## config.mk

```make
export PLATFORM = asap7
export DESIGN_NAME = serial_subtractor
export DESIGN_NICKNAME = d
export VERILOG_FILES = /design/src/rtl/serial_subtractor.sv
export SDC_FILE = /design/constraint.sdc
export NUM_CORES = 1
export LEC_CHECK = 0
export BUFFER_PORTS_ARGS = -buffer_cell BUFx4_ASAP7_75t_R
export CORE_UTILIZATION = 35
export CORNER = TC
export CTS_CLUSTER_DIAMETER = 25
export CTS_CLUSTER_SIZE = 16
export DETAILED_ROUTE_END_ITERATION = 12
export MAX_ROUTING_LAYER = M5
export PLACE_DENSITY = 0.56
export SYNTH_ARGS = -nofsm -noshare
export SYNTH_HDL_FRONTEND = slang
export SYNTH_SLANG_ARGS = --single-unit
```

## constraint.sdc

```tcl
# times in ps, capacitances in fF
create_clock -name clk -period 275 [get_ports clk]
set_clock_uncertainty 15 [all_clocks]
set_input_delay 27.5 -clock clk [delete_from_list [all_inputs] [get_ports clk]]
set_output_delay 27.5 -clock clk [all_outputs]
set_load 2 [all_outputs]
```

## src/rtl/serial_subtractor.sv

```systemverilog
// serial_subtractor: bit-serial WIDTH-bit subtractor (a - b), LSB first.
// One full-subtractor cell plus a borrow flip-flop; one bit per clock.
// Results appear with a one-cycle done pulse WIDTH cycles after accept.
// Optional signed-overflow output is enabled by defining SERIAL_SUB_OVF_EN.
module serial_subtractor #(
  parameter int WIDTH = 8
) (
  input  logic             clk,
  input  logic             rst,
  input  logic             start,
  input  logic [WIDTH-1:0] a,
  input  logic [WIDTH-1:0] b,
  output logic             busy,
  output logic             done,
  output logic [WIDTH-1:0] diff,
  output logic             borrow_out
`ifdef SERIAL_SUB_OVF_EN
  ,
  output logic             overflow
`endif
);

  localparam int CW = $clog2(WIDTH);

  typedef enum logic {
    IDLE  = 1'b0,
    SHIFT = 1'b1
  } state_t;

  state_t           state_reg, state_next;
  logic [WIDTH-1:0] sa_reg, sb_reg;
  // Holds the WIDTH-1 difference bits produced so far; the final bit
  // comes straight from the cell on the completion edge.
  logic [WIDTH-2:0] sr_reg;
  logic [WIDTH-2:0] sr_shift;
  logic             borrow_reg;
  logic [CW-1:0]    cnt_reg;
  logic [WIDTH-1:0] diff_reg;
  logic             borrow_out_reg;
  logic             done_reg;
`ifdef SERIAL_SUB_OVF_EN
  logic             overflow_reg;
`endif

  logic cell_x, cell_y, cell_bin, cell_d, cell_b;
  logic accept, last_bit, finish;

  // Single one-bit subtractor cell fed from the operand LSBs and borrow flop.
  always_comb begin
    cell_x   = sa_reg[0];
    cell_y   = sb_reg[0];
    cell_bin = borrow_reg;
    cell_d   = cell_x ^ cell_y ^ cell_bin;
    cell_b   = (~cell_x & cell_y) | (~(cell_x ^ cell_y) & cell_bin);
  end

  assign accept   = (state_reg == IDLE) && start;
  assign last_bit = (cnt_reg == CW'(WIDTH - 1));
  assign finish   = (state_reg == SHIFT) && last_bit;

  // Result shift register: new bit enters at the top, older bits move down.
  generate
    for (genvar gi = 0; gi < WIDTH - 2; gi++) begin : g_sr_shift
      assign sr_shift[gi] = sr_reg[gi+1];
    end
  endgenerate
  assign sr_shift[WIDTH-2] = cell_d;

  // Next-state logic: accept in IDLE, return to IDLE after the last bit.
  always_comb begin
    state_next = state_reg;
    case (state_reg)
      IDLE:    if (start) state_next = SHIFT;
      SHIFT:   if (last_bit) state_next = IDLE;
      default: state_next = IDLE;
    endcase
  end

  // State register.
  always_ff @(posedge clk) begin
    if (rst) state_reg <= IDLE;
    else     state_reg <= state_next;
  end

  // Datapath: load operands on accept, shift one bit per SHIFT cycle.
  always_ff @(posedge clk) begin
    if (rst) begin
      sa_reg     <= '0;
      sb_reg     <= '0;
      sr_reg     <= '0;
      borrow_reg <= 1'b0;
      cnt_reg    <= '0;
    end else if (accept) begin
      sa_reg     <= a;
      sb_reg     <= b;
      sr_reg     <= '0;
      borrow_reg <= 1'b0;
      cnt_reg    <= '0;
    end else if (state_reg == SHIFT) begin
      sa_reg     <= {1'b0, sa_reg[WIDTH-1:1]};
      sb_reg     <= {1'b0, sb_reg[WIDTH-1:1]};
      sr_reg     <= sr_shift;
      borrow_reg <= cell_b;
      cnt_reg    <= last_bit ? '0 : cnt_reg + 1'b1;
    end
  end

  // Result registers: updated only on the completion edge, so partial
  // shift values never reach the outputs.
  always_ff @(posedge clk) begin
    if (rst) begin
      done_reg       <= 1'b0;
      diff_reg       <= '0;
      borrow_out_reg <= 1'b0;
`ifdef SERIAL_SUB_OVF_EN
      overflow_reg   <= 1'b0;
`endif
    end else begin
      done_reg <= finish;
      if (finish) begin
        diff_reg       <= {cell_d, sr_reg};
        borrow_out_reg <= cell_b;
`ifdef SERIAL_SUB_OVF_EN
        // On the last bit the cell inputs are exactly the operand sign bits.
        overflow_reg   <= (cell_x ^ cell_y) & (cell_d ^ cell_x);
`endif
      end
    end
  end

  assign busy       = (state_reg == SHIFT);
  assign done       = done_reg;
  assign diff       = diff_reg;
  assign borrow_out = borrow_out_reg;
`ifdef SERIAL_SUB_OVF_EN
  assign overflow   = overflow_reg;
`endif

endmodule

```

Yosys cells after proc, flatten, opt, wreduce, memory -nomap -nowiden
Cells that the tools add are included.

operators by class
  $add $sub $neg = 1
  eq/ne operators = 1
  muxes and demuxes = 8
  bitwise logic cells = 8
  reduce and logical (&&, ||, !) cells = 4

operators by type and width
  cell                                                           count
  8-bit 2-to-1 mux                                               4
  3-bit by 1-bit adder with 3-bit output, second input constant  1
  3-bit == test, second input constant                           1
  3-bit 2-to-1 mux                                               1
  1-bit NOT                                                      3
  1-bit bitwise AND                                              2
  1-bit logical AND                                              2
  1-bit 2-to-1 mux                                               2
  1-bit one-hot mux with 2 select lines                          1
  2-bit nonzero test                                             1
  2-bit OR reduction                                             1
  1-bit XOR                                                      2
  1-bit OR                                                       1

word-level totals
  bits in registers = 38
  bits of input ports = 19
  output and inout bits = 11
  logic and storage cells = 31

Depth between registers and ports, before layout
Gate-level depths: netlist of the first run.

  depth in word-level cells = 4
  gate-level depth with buffers = 5
  mapped depth without buffers = 4

Worst setup path before layout of the first run
No wires, ideal clock.

  path type = register to register
  start point = register sb_reg[0]
  end point = register sr_reg[6]
  library setup time = 6.8 ps
  arrival time = 187.6 ps
  data required time = 253.2 ps
  setup slack = 65.6 ps
  cell stages (with the launch flop) = 5
  buffers on the path = 0
  clock period less this slack = 209.4 ps
  cells stage by stage = DFFHQNx1 > INVx1 > FAx1 > OR2x2 > OA211x2

on the way
  cells in the longest elaborated chain, start to end = 2

RTL lines
  item                     RTL line  RTL
  start, declared          31        logic [WIDTH-1:0] sa_reg, sb_reg;
  start signal, assigned   101       sb_reg <= {1'b0, sb_reg[WIDTH-1:1]};
  1-bit XOR (2 in series)  53        cell_d = cell_x ^ cell_y ^ cell_bin;
  via cell_d               45        logic cell_x, cell_y, cell_bin, cell_d, cell_b;
  end signal, assigned     102       sr_reg <= sr_shift;
  end, declared            34        logic [WIDTH-2:0] sr_reg;

The timed path passes the listed nets, and every way through them passes these cells.
A chain may end at the register's enable or synchronous reset.

Worst setup path in the final report of the first run
  start point = register state_reg (netlist: busy)
  end point = output port busy

RTL lines
  item                    RTL line  RTL
  start, declared         30        state_t state_reg, state_next;
  start signal, assigned  82        else state_reg <= state_next;
  end, declared           13        output logic busy,

No word-level cell between the ends.

==> results.sh, run 1 <==
export IMPL_ir_worst_vdd_mv=2.43
export IMPL_drive_gt1_frac=0.378
export IMPL_synth_compound_area_frac=0.292
export IMPL_cp_required_ps=233
export IMPL_syn_nets=177
export IMPL_finalPower_mw=0.320
export IMPL_syn_inst=157
export IMPL_die_area_sq_um=104
export IMPL_fp_row_count=30
export IMPL_via_per_inst=5.78
export IMPL_ys_seq_area_frac=0.472
export IMPL_hpwl_um=261
export IMPL_die_h_um=10.2
export IMPL_drc_errors=0
export IMPL_dr_pass1_iters=3
export IMPL_grt_pass1_vias=1419
export IMPL_yosysUniqueCellTypes=23
export IMPL_netlist_area_sq_um=23.5
export IMPL_htreeDepth=2
export IMPL_grt_max_degree=35
export IMPL_fin_nets=204
export IMPL_timing_final_ws_setup_ps=11.2
export IMPL_slew_headroom=0.602
export IMPL_synth_comb_area_leader="compound AO/OA/AOI/OAI gates"
export IMPL_leakage_nw=22.2
export IMPL_syn_avg_cell_area_sq_um=0.149
export IMPL_cts_tree="done"
export IMPL_hold_slack_ps=3.04
export IMPL_maxSlewViolCount=0
export IMPL_num_vias=1416
export IMPL_clkSinkCount=38
export IMPL_cp_arrival_ps=221
export IMPL_cp_start_kind="flip-flop"
export IMPL_fin_tns_setup_ps=0
export IMPL_hold_class="primary input to flip-flop"
export IMPL_synth_simple_area_share=0.130
export IMPL_finalSetupViolations=0
export IMPL_finalHoldViolCount=0
export IMPL_critPathMaxFanout=30
export IMPL_fill_cells=320
export IMPL_yosys_warnings=1
export IMPL_power_density_nw_per_um2=11400
export IMPL_min_period_ps=264
export IMPL_wirelength_um=366
export IMPL_start_util=0.355
export IMPL_synth_xor_area_share=0.00684
export IMPL_grt_use_total=0.0627
export IMPL_numCtsBuffers=5
export IMPL_num_antenna_cells=0
export IMPL_cap_violations=0
export IMPL_crit_path_end_kind="primary output"
export IMPL_cts_root_buffer="BUFx2"
export IMPL_tightest_slew_ps=127
export IMPL_outcome="complete, no violations"
export IMPL_synth_adder_area_share=0.00870
export IMPL_cts_setup_buffers=0
export IMPL_pin_count=30
export IMPL_first_iter_violations=52
export IMPL_wl_m4_um=24
export IMPL_wl_per_cell_um=1.49
export IMPL_clock_latency_ps=54
export IMPL_synthToLayoutAreaGrowth_pct=20.0
export IMPL_rsz0062_at_grt="false"
export IMPL_clkTransAtPathRegs_ps=37
export IMPL_final_cells=245
export IMPL_core_sq_um=66.0
export IMPL_wl_m3_um=177
export IMPL_place_congestion=0.511
export IMPL_clock_fmax_ghz=3.79
export IMPL_fin_crit_sh=0.959
export IMPL_grt_pass1_wl_um=618
export IMPL_ant_nets=0
export IMPL_path_class="flip-flop to primary output"
export IMPL_cts_buffer_depth=2
export IMPL_dp_cells=234
export IMPL_grt_overflow=0
export IMPL_routedLengthm2_um=150
export IMPL_pre_cts_slack_ps=36.6
export IMPL_synth_seq_cells=38
export IMPL_io_buffers=29
export IMPL_fp_dieW_um=10.2
[stage by stage]
| step | area [sq um] | utilization |
|---|---|---|
| 2_1_floorplan | 23.5 | - |
| 3_3_place_gp | 27.1 | 0.410 |
| 3_5_place_dp | 27.1 | 0.410 |
| 4_1_cts | 28.1 | 0.426 |
| 5_1_grt | 28.1 | 0.426 |
| 6_report | 28.1 | 0.426 |
[report_power, final]
part / switching, mW / leakage [nW] / internal (mW)
Sequential: 0.00614 / 8.48 / 0.172
Combinational: 0.0224 / 12.9 / 0.0231
Clock: 0.0525 / 0.853 / 0.0438
Total: 0.0810 / 22.2 / 0.239
[worst max-delay path: stages (launching register included)]
cell and delay [ps]:
DFFHQNx1 63, BUFx6f 35, INVx6 26, BUFx4 38
[Yosys cell counts]
| master | n | area [sq um] |
|---|---|---|
| NAND2x1 | 22 | 1.92 |
| OAI22x1 | 9 | 1.31 |
| NAND2x2 | 1 | 0.146 |
| OAI21x1 | 1 | 0.117 |
| BUFx3 | 2 | 0.175 |
| XOR2x2 | 1 | 0.160 |
| OA211x2 | 23 | 2.68 |
| DFFHQNx1 | 38 | 11.1 |
| AND3x1 | 4 | 0.350 |
| BUFx4f | 2 | 0.233 |
| OR2x2 | 1 | 0.0875 |
| BUFx6f | 2 | 0.292 |
| OR4x1 | 1 | 0.102 |
| AOI211x1 | 14 | 2.45 |
| BUFx2 | 7 | 0.510 |
| AND2x2 | 1 | 0.0875 |
| OR3x1 | 2 | 0.175 |
| NOR2x1 | 2 | 0.175 |
| INVx2 | 2 | 0.117 |
| FAx1 | 1 | 0.204 |
| INVx1 | 18 | 0.787 |
| AO21x1 | 2 | 0.175 |
| AOI21x1 | 1 | 0.117 |
[what timing repair did]
action                                 4_1_cts  5_1_grt
endpoints found under the hold margin       16        0
pin swaps                                    0        0
hold buffers                                 3        0
resized for setup                            2        2
setup endpoints to repair                    1        1
[worst paths after layout]
path | start | end | slack [ps] | depth (start not counted)
max | busy | busy | 11 | 3
min | a[4] | sa_reg[4] | 3 | 4
max reg2reg | cnt_reg[0] | diff[7] | 24 | 3
min reg2reg | sr_reg[6] | diff[6] | 36 | 1
[layer usage]
layer  up-vias  track usage  share of wire
M1         593            -              -
M6           0            -              0
M2         752       0.0955           0.41
M7           -            -              0
M5           0       0.0193          0.038
M4          16       0.0250          0.066
M3          55       0.0960           0.48
[area by class of cell]
class	instances	area, sq um	area share
Sequential cell	38	11.1	0.394
Multi-Input combinational cell	86	10.3	0.365
Timing Repair Buffer	33	3.32	0.118
Tap cell	60	1.75	0.0622
Inverter	20	0.962	0.0342
Clock buffer	8	0.758	0.0269
[layout by cell type, fill, tap and decap left out, types with 2 or more instances in the layout]
cell,count
AND3x1,4
AO21x1,2
AOI211x1,14
BUFx2,9
BUFx4,29
DFFHQNx1,38
INVx1,18
NAND2x1,22
NOR2x1,2
OA211x2,23
OAI22x1,9
OR3x1,2
[kinds of logic after synthesis]
logic type / after synthesis
adders and majority gates: 1
AOI/OAI and AO/OA: 50
DFF: 38
xor gates and xnor gates: 1
buffers and inverters: 33
and+or+nand+nor: 34
Note: power is estimated with default switching activity, not from simulation.
==> run 2: changes to the inputs <==
CTS_BUF_LIST = BUFx2_ASAP7_75t_R BUFx4_ASAP7_75t_R BUFx8_ASAP7_75t_R   (was not set)
==> results.sh, run 2 (synthesized netlist as in run 1, its figures left out) <==
export IMPL_grt_overflow=0
export IMPL_crit_chain="BUFx6f > INVx6 > BUFx4"
export IMPL_clock_fmax_ghz=3.82
export IMPL_io_buffers=29
export IMPL_cp_arrival_ps=220
export IMPL_wirelength_um=363
export IMPL_hp_start="a[4]"
export IMPL_cp_start_kind="flip-flop"
export IMPL_hold_class="primary input to flip-flop"
export IMPL_grt_max_degree=35
export IMPL_place_congestion=0.511
export IMPL_start_util=0.355
export IMPL_die_h_um=10.2
export IMPL_fin_nets=204
export IMPL_first_iter_violations=43
export IMPL_cts_tree="done"
export IMPL_fp_dieW_um=10.2
export IMPL_clkTransAtPathRegs_ps=37
export IMPL_crit_path_end_kind="primary output"
export IMPL_final_area_sq_um=28.1
export IMPL_cts_buffer_depth=2
export IMPL_path_class="flip-flop to primary output"
export IMPL_hpwl_um=261
export IMPL_mostFrequentLayoutCells="DFFHQNx1 (38), BUFx4 (29), OA211x2 (23)"
export IMPL_clkSinkCount=38
export IMPL_slowest_stage="DFFHQNx1"
export IMPL_finalSetupViolations=0
export IMPL_leakage_nw=22.1
export IMPL_outcome="complete, no violations"
export IMPL_ir_worst_vdd_mv=2.16
export IMPL_rsz0062_at_grt="false"
export IMPL_drive_gt1_frac=0.378
export IMPL_dr_pass1_iters=2
export IMPL_htreeDepth=2
export IMPL_worst_r2r_path_depth=3
export IMPL_fill_cells=320
export IMPL_slowest_delay_ps=63
export IMPL_fin_crit_sh=0.953
export IMPL_maxSlewViolCount=0
export IMPL_fin_tns_setup_ps=0
export IMPL_timing_rr_start="cnt_reg[0]"
export IMPL_grt_pass1_wl_um=615
export IMPL_grt_pass1_vias=1421
export IMPL_min_period_ps=262
export IMPL_r2r_slack_ps=25
export IMPL_clock_latency_ps=54
export IMPL_num_antenna_cells=0
export IMPL_tightest_slew_ps=126
export IMPL_min_path_cells=4
export IMPL_synthToLayoutAreaGrowth_pct=19.6
export IMPL_whs_endpoint="sa_reg[4]"
export IMPL_fp_row_count=30
export IMPL_critPathBufInv=3
export IMPL_slew_headroom=0.605
export IMPL_cp_required_ps=233
export IMPL_drc_errors=0
export IMPL_busiest_layer="M3"
export IMPL_cts_setup_buffers=0
export IMPL_layout_commonest_cell="DFFHQNx1"
export IMPL_critPathMaxFanout=30
export IMPL_gr_usage_m3=0.0960
export IMPL_numCtsBuffers=5
export IMPL_die_area_sq_um=104
export IMPL_pin_count=30
export IMPL_via_per_inst=5.74
export IMPL_finalHoldViolCount=0
export IMPL_wl_per_cell_um=1.48
export IMPL_cts_root_buffer="BUFx2"
export IMPL_ant_nets=0
export IMPL_r2r_end="diff[7]"
export IMPL_grtUsagem4=0.0250
export IMPL_power_density_nw_per_um2=11100
export IMPL_gr_usage_m2=0.0940
export IMPL_cap_violations=0
export IMPL_core_sq_um=66.0
export IMPL_num_vias=1407
export IMPL_grt_use_total=0.0624
export IMPL_dpl_instance_area_sq_um=27.1
export IMPL_critPathTopFamily="buffers and inverters"
## run 2: through the flow
step	util	instances	worst slack (ps)	hold slack (ps)	power (mW)
after global placement	0.410	234	39.5	37.8	0.229
after floorplan	-	157	65.6	34.7	0.221
after CTS	0.424	245	4.04	1.77	0.313
after detailed placement	0.410	234	36.6	37.7	0.230
final	0.425	245	12.9	3.07	0.311
after global routing	0.425	245	1.12	1.87	0.320
## run 2: layout make-up
class	count	area [sq um]	share of cell area
Sequential cell	38	11.1	0.395
Inverter	20	0.962	0.0343
Multi-Input combinational cell	86	10.3	0.366
Tap cell	60	1.75	0.0624
Timing Repair Buffer	33	3.32	0.119
Clock inverter	1	0.0583	0.00208
Clock buffer	7	0.612	0.0218
## run 2: per-layer routing
layer / part of all wire / wire, um
M3: 0.48 / 176
M7: 0 / 0
M5: 0.039 / 14
M2: 0.40 / 145
M6: 0 / 0
M4: 0.074 / 27
## run 2: worst max path at each step
stage	from	to	slack, ps	depth (start not counted)
finish	busy	busy	13	3
global route	busy	busy	1	3
CTS	busy	busy	4	3
detailed placement	cnt_reg[0]	diff[7]	37	3
global placement	cnt_reg[0]	diff[7]	40	3
floorplan	sb_reg[0]	sr_reg[6]	66	4
## run 2: where the power goes
group          total (mW)  switching (mW)  internal, mW
sequential          0.178         0.00613         0.172
combinational      0.0454          0.0223        0.0231
clock              0.0873          0.0522        0.0351
total               0.311          0.0806         0.230
## run 2: worst register-to-register path, stage delays in order, from the launching register on
cell and delay (ps):
DFFHQNx1 71, OR3x1 43, OR3x1 75, OAI22x1 31
## run 2: what timing repair did
item | 4_1_cts | 5_1_grt
endpoints found under the setup margin | 1 | 1
resized for setup | 2 | 2
endpoints found under the hold margin | 16 | 0
hold buffers | 3 | 0
